### src/rtl/qtpa_pkg.sv
// Shared QTP pipeline types and widths.
package qtpa_pkg;

    localparam int unsigned DATA_WIDTH    = 16;
    localparam int unsigned REG_ADDR_W    = 4;
    localparam int unsigned NUM_ARCH_REGS = 16;

    typedef struct packed {
        logic z;
        logic c;
        logic v;
    } flags_t;

endpackage

### src/rtl/qtps_regfile.sv
// Register file: one synchronous write port, two asynchronous read ports with
// write-through bypass and optional hard-wired r0.
module qtps_regfile
    import qtpa_pkg::*;
#(
    parameter int unsigned NUM_REGS = NUM_ARCH_REGS,
    parameter int unsigned R0_ZERO  = 1
) (
    input  logic                  clk,
    input  logic                  rst,
    input  logic                  i_we,
    input  logic [REG_ADDR_W-1:0] i_wr_addr,
    input  logic [DATA_WIDTH-1:0] i_wr_data,
    input  logic [REG_ADDR_W-1:0] i_rd1_addr,
    output logic [DATA_WIDTH-1:0] o_rd1_data,
    input  logic [REG_ADDR_W-1:0] i_rd2_addr,
    output logic [DATA_WIDTH-1:0] o_rd2_data
);

    logic [DATA_WIDTH-1:0] r_regs [NUM_REGS];

    logic w_wr_r0_drop;
    logic w_wr_ok;
    logic w_rd1_hit;
    logic w_rd2_hit;
    logic w_rd1_zero;
    logic w_rd2_zero;

    // A dropped r0 write neither lands in the array nor bypasses.
    assign w_wr_r0_drop = (R0_ZERO != 0) && (i_wr_addr == '0);
    assign w_wr_ok      = i_we && !rst && !w_wr_r0_drop;

    always_ff @(posedge clk) begin
        if (rst) begin
            for (int unsigned i = 0; i < NUM_REGS; i++) begin
                r_regs[i] <= '0;
            end
        end else if (w_wr_ok) begin
            r_regs[i_wr_addr] <= i_wr_data;
        end
    end

    assign w_rd1_hit  = w_wr_ok && (i_rd1_addr == i_wr_addr);
    assign w_rd2_hit  = w_wr_ok && (i_rd2_addr == i_wr_addr);
    assign w_rd1_zero = (R0_ZERO != 0) && (i_rd1_addr == '0);
    assign w_rd2_zero = (R0_ZERO != 0) && (i_rd2_addr == '0);

    assign o_rd1_data = w_rd1_hit  ? i_wr_data :
                        w_rd1_zero ? '0        : r_regs[i_rd1_addr];
    assign o_rd2_data = w_rd2_hit  ? i_wr_data :
                        w_rd2_zero ? '0        : r_regs[i_rd2_addr];

endmodule

### src/rtl/qtps_wb_stage.sv
// QTP-S writeback stage: commits results to the register file and flags,
// serves two bypassed read ports and counts retired writes.
module qtps_wb_stage
    import qtpa_pkg::*;
#(
    parameter int unsigned NUM_REGS  = NUM_ARCH_REGS,
    parameter int unsigned R0_ZERO   = 1,
    parameter int unsigned CNT_WIDTH = 32
) (
    input  logic                  clk,
    input  logic                  rst,
    input  logic [DATA_WIDTH-1:0] wb_alu_result,
    input  logic [REG_ADDR_W-1:0] wb_rd_addr,
    input  logic                  wb_we,
    input  logic                  wb_flag_zero,
    input  logic                  wb_flag_carry,
    input  logic                  wb_flag_ovf,
    input  logic [REG_ADDR_W-1:0] rs1_addr,
    output logic [DATA_WIDTH-1:0] rs1_data,
    input  logic [REG_ADDR_W-1:0] rs2_addr,
    output logic [DATA_WIDTH-1:0] rs2_data,
    output logic                  flag_zero,
    output logic                  flag_carry,
    output logic                  flag_ovf,
    output logic [CNT_WIDTH-1:0]  retire_count
);

    flags_t               w_flags_in;
    flags_t               r_flags;
    logic [CNT_WIDTH-1:0] r_retire_count;

    qtps_regfile #(
        .NUM_REGS (NUM_REGS),
        .R0_ZERO  (R0_ZERO)
    ) u_regfile (
        .clk        (clk),
        .rst        (rst),
        .i_we       (wb_we),
        .i_wr_addr  (wb_rd_addr),
        .i_wr_data  (wb_alu_result),
        .i_rd1_addr (rs1_addr),
        .o_rd1_data (rs1_data),
        .i_rd2_addr (rs2_addr),
        .o_rd2_data (rs2_data)
    );

    assign w_flags_in = {wb_flag_zero, wb_flag_carry, wb_flag_ovf};

    // Flags and counter retire on every commit, r0 targets included.
    always_ff @(posedge clk) begin
        if (rst) begin
            r_flags        <= '0;
            r_retire_count <= '0;
        end else if (wb_we) begin
            r_flags        <= w_flags_in;
            r_retire_count <= r_retire_count + CNT_WIDTH'(1);
        end
    end

    assign flag_zero    = r_flags.z;
    assign flag_carry   = r_flags.c;
    assign flag_ovf     = r_flags.v;
    assign retire_count = r_retire_count;

endmodule

### config.mk
export PLATFORM = ihp-sg13g2
export DESIGN_NAME = qtps_wb_stage
export DESIGN_NICKNAME = d
export VERILOG_FILES = /design/src/rtl/qtpa_pkg.sv /design/src/rtl/qtps_regfile.sv /design/src/rtl/qtps_wb_stage.sv
export SDC_FILE = /design/constraint.sdc
export NUM_CORES = 1
export LEC_CHECK = 0
export ABC_AREA = 1
export BUFFER_PORTS_ARGS = -buffer_cell sg13g2_buf_2
export CORE_UTILIZATION = 34
export DETAILED_ROUTE_END_ITERATION = 16
export PLACE_DENSITY = 0.62
export SYNTH_ARGS = -nofsm -noshare
export SYNTH_HDL_FRONTEND = slang
export SYNTH_SLANG_ARGS = --single-unit
### constraint.sdc
create_clock -name clk -period 2.3 [get_ports clk]
set_clock_uncertainty 0.1 [all_clocks]
set_input_delay 0.115 -clock clk [delete_from_list [all_inputs] [get_ports clk]]
set_output_delay 0.115 -clock clk [all_outputs]
set_load 0.01 [all_outputs]
==> impl_metrics.csv, run 1 <==
group,metric,value,unit
outcome,status,"complete, no violations",
final_layout,n_fill_cell,5154,
clocking,htreeDepth,3,
worst_hold_path,min_path_cells,3,
logic_synthesis,syn_inst,1981,
routing,vias,15173,
sta,setup-violations-final,0,
grt,grt_max_degree,9,
logic_synthesis,synth.yosys.seq_area_share,48.3,%
final_layout,seq_area,13500,µm²
die,die_x,321,µm
setup_path,r2r_end,"retire_count[26]",
setup_path,rr_startpoint,"retire_count[0]",
setup_path,critPathMaxFanout,8,
logic_synthesis,synth_area,27900,µm²
clocking,numCtsBuffers,44,
worst_hold_path,hold_path_class,"primary input to register",
clocking,cts_tree,"built",
grt,grt_pass1_wl,108,mm
die,pin_count,101,
grt,grt_pass1_vias,14999,
final_layout,area.growth.synth_to_final,20.8,%
setup_path,r2r_cells,11,
final_layout,antenna_cells,0,
sta,fmax,0.510,GHz
sta,maxSlewHeadroom,80.3,%
setup_path,arrival,1.74,ns
die,start_util,34.4,%
placed_design,dpl-instance-area,31300,µm²
die,n_tap_cell,0,
power,power_leakage,3100,nW
final_layout,drive_gt1_share,7.57,%
sta,worst_pin_slew,0.495,ns
logic_synthesis,ys_warn_count,1,
routing,totalWireLength,72.0,mm
sta,finalCritPeriodShare,85.2,%
grt,gr-usage-all-layers,8.96,%
placed_design,dpl.hpwl,57.4,mm
setup_path,end_kind,"output pin",
routing,ant_nets,0,
final_layout,final_area,33700,µm²
sta,drv_fanout,0,
sta,slew_viol_final,0,
setup_path,start_kind,"primary input",
final_layout,nets,2501,
logic_synthesis,syn_area_per_cell,14.1,µm²
clocking,cts-root-buf,"buf_16",
grt,grt_antenna_before_repair,0,
clocking,clock_sinks,275,
routing,vias_per_cell,6.14,
die,core.rowCount,75,
sta,setup_tns,0,ns
sta,min_period,1.96,ns
routing,wl_per_cell,29.2,µm
worst_hold_path,hp-start,"wb_alu_result[11]",
die,die-area,103000,µm²
setup_path,worstSetupPathType,"primary input to output pin",
logic_synthesis,yosys_most_used_dff,"dfrbpq_1",
worst_hold_path,min_to,"u_regfile.r_regs[3][11]",
placed_design,place.gp.congestion,0.540,
routing,drtIter0Drc,856,
run,max-cap-violations,0,
final_layout,multiInputGateArea,12200,µm²
logic_synthesis,ys_types,29,
grt,grt.overflow.total,0,
die,coreArea,81100,µm²
power,ir_worst_vdd,5.32,mV
setup_path,cp.required,2.09,ns
setup_path,reg2reg_slack,0.39,ns
placed_design,place.port_buffers,100,
power,p_per_area,359,nW/µm²
sta,rsz0062_at_grt,"no",
sta,hold_violations,0,
routing,dr.pass1.iters,5,
logic_synthesis,synth_seq_cells,275,
clocking,cts_setup_buffers,0,
routing,drcViolationCount,0,
die,die_h,321,µm
clocking,clk_pin_slew,0.02,ns
clocking,clockBufferDepth,3,
clocking,clk_latency,0.27,ns
## layout make-up
class                   count  share of cell area [%]
clock buffers              50                    6.74
tie cells                 275                    5.93
repair buffers            354                    8.73
flip-flops and latches    275                    40.0
inverters                 147                    2.39
multi-input cells        1370                    36.2
## cell families after synthesis
family          count (synthesis)  share of synthesized area (%)
xor+xnor                        6                          0.312
buf+inv                       335                           7.94
flops                         275                           48.3
compound gates                687                           23.5
simple gates                  677                           19.9
other cells                     1                         0.0260
## where the power goes
part / internal (mW) / switching [mW]
clock network: 3.16 / 1.54
logic: 0.233 / 0.571
registers: 6.56 / 0.0284
## synth_stat cells, types with 25 or more instances
cell | n | area share (%)
nand3_1 | 112 | 3.6
nand2_1 | 326 | 8.5
buf_1 | 186 | 4.8
dfrbpq_1 | 275 | 48
nor2_1 | 70 | 1.8
inv_1 | 145 | 2.8
a21oi_1 | 169 | 5.5
nand2b_1 | 75 | 2.4
o21ai_1 | 431 | 14
a22oi_1 | 32 | 1.2
a221oi_1 | 33 | 1.7
nand4_1 | 25 | 0.98
nor3_1 | 35 | 1.1
## per-stage QoR
stage | worst slack, ns | std cells | hold slack [ns] | util, % | power, mW
after floorplan | 0.659 | 2255 | 0.114 | - | 7.09
after global placement | 0.385 | 2413 | 0.172 | 38.6 | 7.40
after detailed placement | 0.374 | 2413 | 0.181 | 38.6 | 7.41
after CTS | 0.352 | 2471 | 0.000889 | 41.5 | 12.1
after global routing | 0.149 | 2471 | 0.0149 | 41.5 | 12.4
final | 0.340 | 2471 | 0.0437 | 41.5 | 12.1
## routing by layer
metal   GRT usage [%]  vias to the layer above  wire [µm]
Metal5              0                        -         48
Metal4          0.198                        2       3340
Metal3           15.2                      538      33800
Metal2           20.9                     6988      34800
Metal1              -                     7645          -
## sequential cells by signal, indices dropped and copies added, names as in the netlist
name,cells
u_regfile.r_regs,240
retire_count,32
flag_carry,1
flag_ovf,1
flag_zero,1
## worst max-delay path by stage
stage,from,to,slack (ns),cells after the start
floorplan,retire_count[0],retire_count[26],0.66,12
global placement,rs2_addr[1],rs2_data[7],0.38,10
detailed placement,rs1_addr[2],rs1_data[10],0.37,12
CTS,rs1_addr[2],rs1_data[10],0.35,12
global route,rs1_addr[2],rs1_data[13],0.15,12
finish,rs1_addr[2],rs1_data[11],0.34,12
## critical path, stage by stage
cell	delay, ns
buf_2	0.10
buf_1	0.28
xor2_1	0.13
nor3_1	0.13
nand4_1	0.28
o21ai_1	0.12
inv_1	0.06
buf_1	0.18
buf_1	0.13
nand4_1	0.06
o21ai_1	0.05
buf_2	0.10
## timing repair
item                                   CTS  global route
hold buffers                             8             0
resized for setup                        0             0
endpoints found under the hold margin   19             0
## layout by cell type, fill, tap and decap left out, types with 75 or more instances in the layout
| cell type | n |
|---|---|
| a21oi_1 | 169 |
| buf_1 | 224 |
| buf_2 | 113 |
| dfrbpq_1 | 275 |
| inv_1 | 145 |
| nand2_1 | 326 |
| nand2b_1 | 75 |
| nand3_1 | 112 |
| o21ai_1 | 431 |
| tiehi | 275 |
No activity file was read; power rests on OpenSTA's default activity.
==> run 2, diff against run 1 <==
--- a/config.mk
+++ b/config.mk
@@ -9,7 +9,8 @@
 export BUFFER_PORTS_ARGS = -buffer_cell sg13g2_buf_2
 export CORE_UTILIZATION = 34
 export DETAILED_ROUTE_END_ITERATION = 16
-export PLACE_DENSITY = 0.62
+export PLACE_DENSITY = 0.63
 export SYNTH_ARGS = -nofsm -noshare
 export SYNTH_HDL_FRONTEND = slang
+export SYNTH_HIERARCHICAL = 1
 export SYNTH_SLANG_ARGS = --single-unit
==> constraint.sdc (replaced) <==
create_clock -name clk -period 1.8 [get_ports clk]
set_clock_uncertainty 0.1 [all_clocks]
set_input_delay 0.09 -clock clk [delete_from_list [all_inputs] [get_ports clk]]
set_output_delay 0.09 -clock clk [all_outputs]
set_load 0.01 [all_outputs]
==> run 2 against run 1 <==
Compared with the run above:
- utilization shrank 1.4 points
- global-route usage down 0.65 points
- total power rose by 29%
- sequential power is 28% higher
- the flow now finishes with violations (setup timing)
- worst setup slack got worse by 0.42 ns
- hold slack better by 0.028 ns
- register-to-register slack lost 0.47 ns
- synthesized cell count up 24%
==> impl_metrics.csv, run 2 <==
group,metric,value,unit
routing,wl_per_cell,25.2,µm
worst_hold_path,hold_path_class,"primary input to register",
grt,grt_pass1_vias,16472,
logic_synthesis,ys_types,31,
power,ir_worst_vdd,11.1,mV
placed_design,dp_cells,2907,
run,max-cap-violations,0,
power,power.total,15.6,mW
final_layout,top_register,"u_regfile/r_regs",
routing,dr.pass1.iters,5,
clocking,clk_pin_slew,0.02,ns
clocking,cts_tree,"built",
power,power_leakage,3600,nW
routing,vias_per_cell,5.49,
clocking,numCtsBuffers,44,
setup_path,start_kind,"register",
power,comb_power_share,7.8,%
logic_synthesis,synth_area,31800,µm²
final_layout,antenna_cells,0,
final_layout,utilization,40.1,%
worst_hold_path,hp-start,"wb_we",
placed_design,place.gp.congestion,0.504,
routing,ant_nets,0,
logic_synthesis,synth.yosys.seq_area_share,42.3,%
logic_synthesis,yosys.cell_count.top_type,"nand2_1",
final_layout,nets,3011,
logic_synthesis,ys_warn_count,4,
placed_design,dpl.hpwl,59.8,mm
outcome,status,"finished with violations",
sta,slew_viol_final,0,
setup_path,cp_num_cells,13,
clocking,htreeDepth,3,
die,n_tap_cell,0,
logic_synthesis,synth.area.top_cells,"dfrbpq_1, nand2_1, o21ai_1, nand3_1, inv_1",
setup_path,cp-endpoint,"retire_count[31]",
final_layout,largest_reg_flops,240,
sta,finalCritPeriodShare,104,%
setup_path,startpoint,"retire_count[1]",
grt,grt_antenna_before_repair,0,
sta,rsz0062_at_grt,"yes",
sta,maxSlewHeadroom,83.0,%
setup_path,end_kind,"register",
sta,fin_hold_ws,0.0720,ns
routing,drtIter0Drc,816,
setup_path,crit_chain,"nand3_1, nor3_2, nand4_1, nor3_2, nand4_1, nor3_2, nand4_1, buf_2, nor3_2, nand2_2, nor2b_2, nand3_1, nor2b_1",
sta,min_period,1.88,ns
die,pin_count,101,
placed_design,place.port_buffers,100,
final_layout,area.growth.synth_to_final,16.3,%
die,die_x,341,µm
sta,worst_pin_slew,0.427,ns
setup_path,cp_top_family,"simple AND/OR/NAND/NOR gates",
grt,grt.overflow.total,0,
final_layout,n_fill_cell,5990,
setup_path,worstSetupPathType,"register to register",
final_layout,drive_gt1_share,10.6,%
sta,hold_violations,0,
final_layout,layout_commonest_cell,"nand2_1",
clocking,clock_sinks,275,
power,p_per_area,423,nW/µm²
sta,setup_slack,-0.0797,ns
outcome,failed_checks,"setup timing",
power,seq_power_share,53.7,%
die,start_util,34.5,%
power,sw_frac_of_total,18.1,%
clocking,clockBufferDepth,3,
die,die_h,341,µm
setup_path,crit_path_top_delay_cell,"dfrbpq_2",
setup_path,arrival,1.93,ns
sta,drv_fanout,0,
clocking,clk_latency,0.27,ns
logic_synthesis,synth_seq_cells,275,
setup_path,r2r_end,"retire_count[31]",
sta,fmax,0.532,GHz
final_layout,final_cell_mix,"nand2_1, o21ai_1, tiehi, dfrbpq_1, inv_1",
clocking,cts-root-buf,"buf_16",
setup_path,critPathMaxFanout,3,
routing,drcViolationCount,0,
sta,setup_tns,-0.414,ns
final_layout,stdcell_count,2981,
grt,gr-usage-all-layers,8.30,%
setup_path,cp.required,1.85,ns
logic_synthesis,yosys_most_used_dff,"dfrbpq_1",
setup_path,reg2reg_slack,-0.08,ns
setup_path,slowest_delay,0.18,ns
routing,vias,16376,
grt,grt_max_degree,9,
power,switching_power,2.84,mW
die,coreArea,92300,µm²
power,p_int,12.8,mW
logic_synthesis,syn_inst,2460,
final_layout,multiInputGateArea,14100,µm²
grt,grt_pass1_wl,114,mm
logic_synthesis,synth_top_area_share,42.3,%
setup_path,rr_startpoint,"retire_count[1]",
logic_synthesis,yosysTopAreaCell,"dfrbpq_1",
setup_path,cp_num_buf_inv,1,
sta,setup-violations-final,9,
logic_synthesis,syn_area_per_cell,12.9,µm²
power,power_frac_clock,38.5,%
logic_synthesis,yosys-top-cells-count,"nand2_1, o21ai_1, dfrbpq_1, inv_1, nand3_1",
setup_path,cp_common_cell,"nor3_2",
routing,totalWireLength,75.1,mm
final_layout,seq_area,13500,µm²
die,die-area,116000,µm²
setup_path,r2r_cells,13,
die,core.rowCount,80,
[run 2: cell count changes after synthesis, sizes merged, moves of 17 or more]
cell,previous run,this run
a21oi,169,52
a221oi,33,1
nand2,330,832
nand2b,75,16
buf,188,205
o21ai,431,325
a21o,22,0
a22oi,32,0
nand3,112,246
inv,147,269
nor2,71,150
[run 2: repair_timing]
item                       in CTS  in global routing
gates resized for setup         2                  5
hold endpoints to repair       62                  0
setup buffers                   6                  2
hold buffers                   19                  0
pin swaps                       2                  1
setup endpoints to repair       6                 12
[run 2: worst min path at each step]
stage	to	slack [ns]	cells after the start
6_report	flag_zero	0.07	3
2_1_floorplan	flag_carry	0.09	2
4_1_cts	flag_zero	0.02	3
5_1_grt	flag_zero	0.05	3
3_5_place_dp	flag_zero	0.17	3
3_3_place_gp	flag_ovf	0.17	3
[run 2: area by class of cell]
cell class,instances,area share (%)
tie,275,5.39
sequential,275,36.4
multi-input combinational,1709,38.1
inverter,269,4.17
timing repair buffer,403,9.78
clock buffer,50,6.12
[run 2: per-layer routing]
| metal | wire length [µm] | GRT usage [%] | vias up | part of all wire [%] |
|---|---|---|---|---|
| Metal1 | - | - | 8710 | - |
| Metal2 | 36300 | 18.6 | 7298 | 48 |
| Metal3 | 36400 | 14.8 | 365 | 48 |
| Metal4 | 2350 | 0.0726 | 3 | 3.1 |
| Metal5 | 28 | 0 | - | 0.037 |
[run 2: cell families after synthesis]
logic type             count (synthesis)  synth area share (%)
buffers and inverters                474                  13.3
AND/OR/NAND/NOR                     1323                  33.1
AO/OA/AOI/OAI                        378                  10.8
other                                  2                0.0456
flip-flops                           275                  42.3
XOR/XNOR                               8                 0.365
[run 2: worst register-to-register path: cells and delay by family, from the launching register on]
kind                   cells  stage delay (ns)
and+or+nand+nor           12             1.38
buffers and inverters      1             0.11
DFF                        1             0.18
[run 2: per-stage QoR]
| step | setup slack, ns | instance area [µm²] |
|---|---|---|
| 6_report | -0.0797 | 37000 |
| 4_1_cts | -0.0823 | 37000 |
| 3_3_place_gp | -0.0542 | 34400 |
| 2_1_floorplan | -0.0967 | 33800 |
| 3_5_place_dp | -0.0757 | 34400 |
| 5_1_grt | -0.262 | 37000 |
[run 2: power by group through the flow]
stage,clock network [mW],registers [mW],logic [mW]
after floorplan,0,8.46,0.844
after global placement,0,8.47,1.17
after detailed placement,0,8.47,1.18
after CTS,6.08,8.40,1.21
after global routing,6.32,8.40,1.36
final,6.02,8.40,1.22
==> run 3, diff against run 2 <==
--- a/config.mk
+++ b/config.mk
@@ -7,9 +7,10 @@
 export LEC_CHECK = 0
 export ABC_AREA = 1
 export BUFFER_PORTS_ARGS = -buffer_cell sg13g2_buf_2
+export CORE_MARGIN = 24
 export CORE_UTILIZATION = 34
 export DETAILED_ROUTE_END_ITERATION = 16
-export PLACE_DENSITY = 0.63
+export PLACE_DENSITY = 0.61
 export SYNTH_ARGS = -nofsm -noshare
 export SYNTH_HDL_FRONTEND = slang
 export SYNTH_HIERARCHICAL = 1
==> constraint.sdc (replaced) <==
create_clock -name clk -period 2.3 [get_ports clk]
set_clock_uncertainty 0.1 [all_clocks]
set_input_delay 0.115 -clock clk [delete_from_list [all_inputs] [get_ports clk]]
set_output_delay 0.115 -clock clk [all_outputs]
set_load 0.01 [all_outputs]
==> run 3 against run 2 <==
Compared with the run above:
- the run now ends clean
- flip-flop and latch count did not move
- critical path depth rose by 3
- utilization fell by 0.82 points
- cell count fell by 1.6%
- clock power fell by 21%
- first-iteration DRC count rose by 39%
- critical path type unchanged
- critical endpoint is now retire_count[30]
- largest power group unchanged
- highest routed layer unchanged
==> impl_metrics.csv, run 3 (synthesized netlist as in run 2, its figures left out) <==
group,metric,value,unit
outcome,status,"complete, no violations",
die,core.rowCount,80,
grt,gr-usage-all-layers,8.16,%
routing,metal2_length,37.1,mm
final_layout,antenna_cells,0,
die,pin_count,101,
placed_design,dp_cells,2858,
grt,grt_pass1_vias,16696,
final_layout,area.growth.synth_to_final,14.1,%
routing,vias,17044,
power,p_per_area,338,nW/µm²
placed_design,dpl.hpwl,63.2,mm
final_layout,drive_gt1_share,8.56,%
clocking,clockBufferDepth,3,
routing,drcViolationCount,0,
routing,ant_nets,0,
setup_path,end_kind,"register",
routing,drtIter0Drc,1131,
final_layout,layout_commonest_cell,"nand2_1",
setup_path,reg2reg_slack,0.16,ns
power,power.total,12.3,mW
setup_path,r2r_cells,16,
setup_path,start_kind,"register",
sta,drv_fanout,0,
routing,dr.pass1.iters,5,
sta,fmax,0.467,GHz
final_layout,nets,2963,
sta,slew_viol_final,0,
final_layout,stdcell_count,2933,
power,ir_worst_vdd,14.0,mV
power,seq_power_share,53.6,%
routing,vias_per_cell,5.81,
final_layout,largest_reg_flops,240,
die,die_x,354,µm
grt,grt.overflow.total,0,
die,coreArea,92500,µm²
placed_design,place.port_buffers,100,
sta,setup_slack,0.160,ns
power,switching_power,2.27,mW
clocking,clock_sinks,275,
clocking,clk_latency,0.27,ns
routing,wl_metal3,38.6,mm
die,n_tap_cell,0,
grt,grt_antenna_before_repair,0,
final_layout,final_area,36300,µm²
die,start_util,34.4,%
power,comb_power_share,7.6,%
run,max-cap-violations,0,
sta,maxSlewHeadroom,83.3,%
setup_path,worstSetupPathType,"register to register",
worst_hold_path,min_to,"flag_carry",
power,power_leakage,3640,nW
grt,grt_max_degree,9,
setup_path,critPathMaxFanout,4,
final_layout,top_register,"u_regfile/r_regs",
sta,worst_pin_slew,0.418,ns
sta,finalCritPeriodShare,93.0,%
die,die-area,125000,µm²
worst_hold_path,min_path_cells,3,
worst_hold_path,hp-start,"wb_we",
setup_path,rr_startpoint,"retire_count[1]",
clocking,cts-root-buf,"buf_16",
placed_design,dpl-instance-area,33700,µm²
power,sw_frac_of_total,18.5,%
sta,min_period,2.14,ns
sta,hold_violations,0,
setup_path,r2r_end,"retire_count[30]",
die,die_h,354,µm
routing,wl_metal4,4.66,mm
clocking,clk_pin_slew,0.03,ns
final_layout,final_cell_mix,"nand2_1, o21ai_1, dfrbpq_1, tiehi, inv_1",
setup_path,cp.required,2.36,ns
placed_design,dpl_worst_slack,0.103,ns
routing,wl_per_cell,27.5,µm
setup_path,arrival,2.20,ns
clocking,cts_tree,"built",
clocking,htreeDepth,3,
power,p_int,9.99,mW
placed_design,place.gp.congestion,0.552,
worst_hold_path,hold_path_class,"primary input to register",
power,power_frac_clock,38.7,%
sta,setup-violations-final,0,
grt,grt_pass1_wl,120,mm
routing,totalWireLength,80.6,mm
clocking,numCtsBuffers,44,
==> run 3: worst max-delay path by stage <==
stage | startpoint | cells past startpoint | to
floorplan | retire_count[1] | 14 | retire_count[30]
global placement | retire_count[1] | 14 | retire_count[30]
finish | retire_count[1] | 16 | retire_count[30]
global route | retire_count[1] | 14 | retire_count[29]
detailed placement | retire_count[1] | 14 | retire_count[30]
CTS | retire_count[1] | 14 | retire_count[30]
==> run 3: through the flow <==
step / util, % / TNS (ns) / hold slack, ns
after floorplan: - / 0 / 0.119
after global placement: 36.5 / 0 / 0.179
after detailed placement: 36.5 / 0 / 0.181
after CTS: 39.2 / 0 / 0.0465
after global routing: 39.3 / -0.0423 / 0.0510
final: 39.3 / 0 / 0.0870
==> run 3: cell type report <==
class,count,area (µm²)
fillers,6017,56100
multi-input cells,1709,14100
flip-flops and latches,275,13500
repair buffers,355,2940
clock buffers,50,2270
tie cells,275,2000
inverters,269,1540
==> run 3: repair_timing <==
action,4_1_cts,5_1_grt
endpoints found under the setup margin,0,8
gates resized for setup,0,0
hold endpoints to repair,51,0
setup buffers,0,6
hold buffers,19,0
==> run 3: metal layers <==
metal,global-route usage (%),part of all wire [%],vias up
Metal3,14.2,48,666
Metal4,0.324,5.8,22
Metal5,0.0431,0.31,-
Metal2,18.5,46,7757
Metal1,-,-,8599
==> run 3: power by group through the flow <==
stage	clock network, mW	registers, mW	logic, mW
after floorplan	0	6.62	0.661
after global placement	0	6.63	0.884
after detailed placement	0	6.63	0.899
after CTS	4.78	6.58	0.922
after global routing	4.95	6.58	1.04
final	4.75	6.58	0.936
==> run 3: worst max-delay path, stage by stage, from the launching register on <==
cell	delay [ns]
dfrbpq_1	0.20
nand3_1	0.14
nor3_2	0.10
nand4_1	0.17
nor3_2	0.17
nand4_1	0.14
buf_2	0.12
nor3_2	0.12
nand4_1	0.12
buf_2	0.11
nor3_2	0.15
nand2_2	0.11
nor2b_2	0.10
inv_2	0.05
nor2b_2	0.06
nor2_1	0.05
nor2_2	0.04
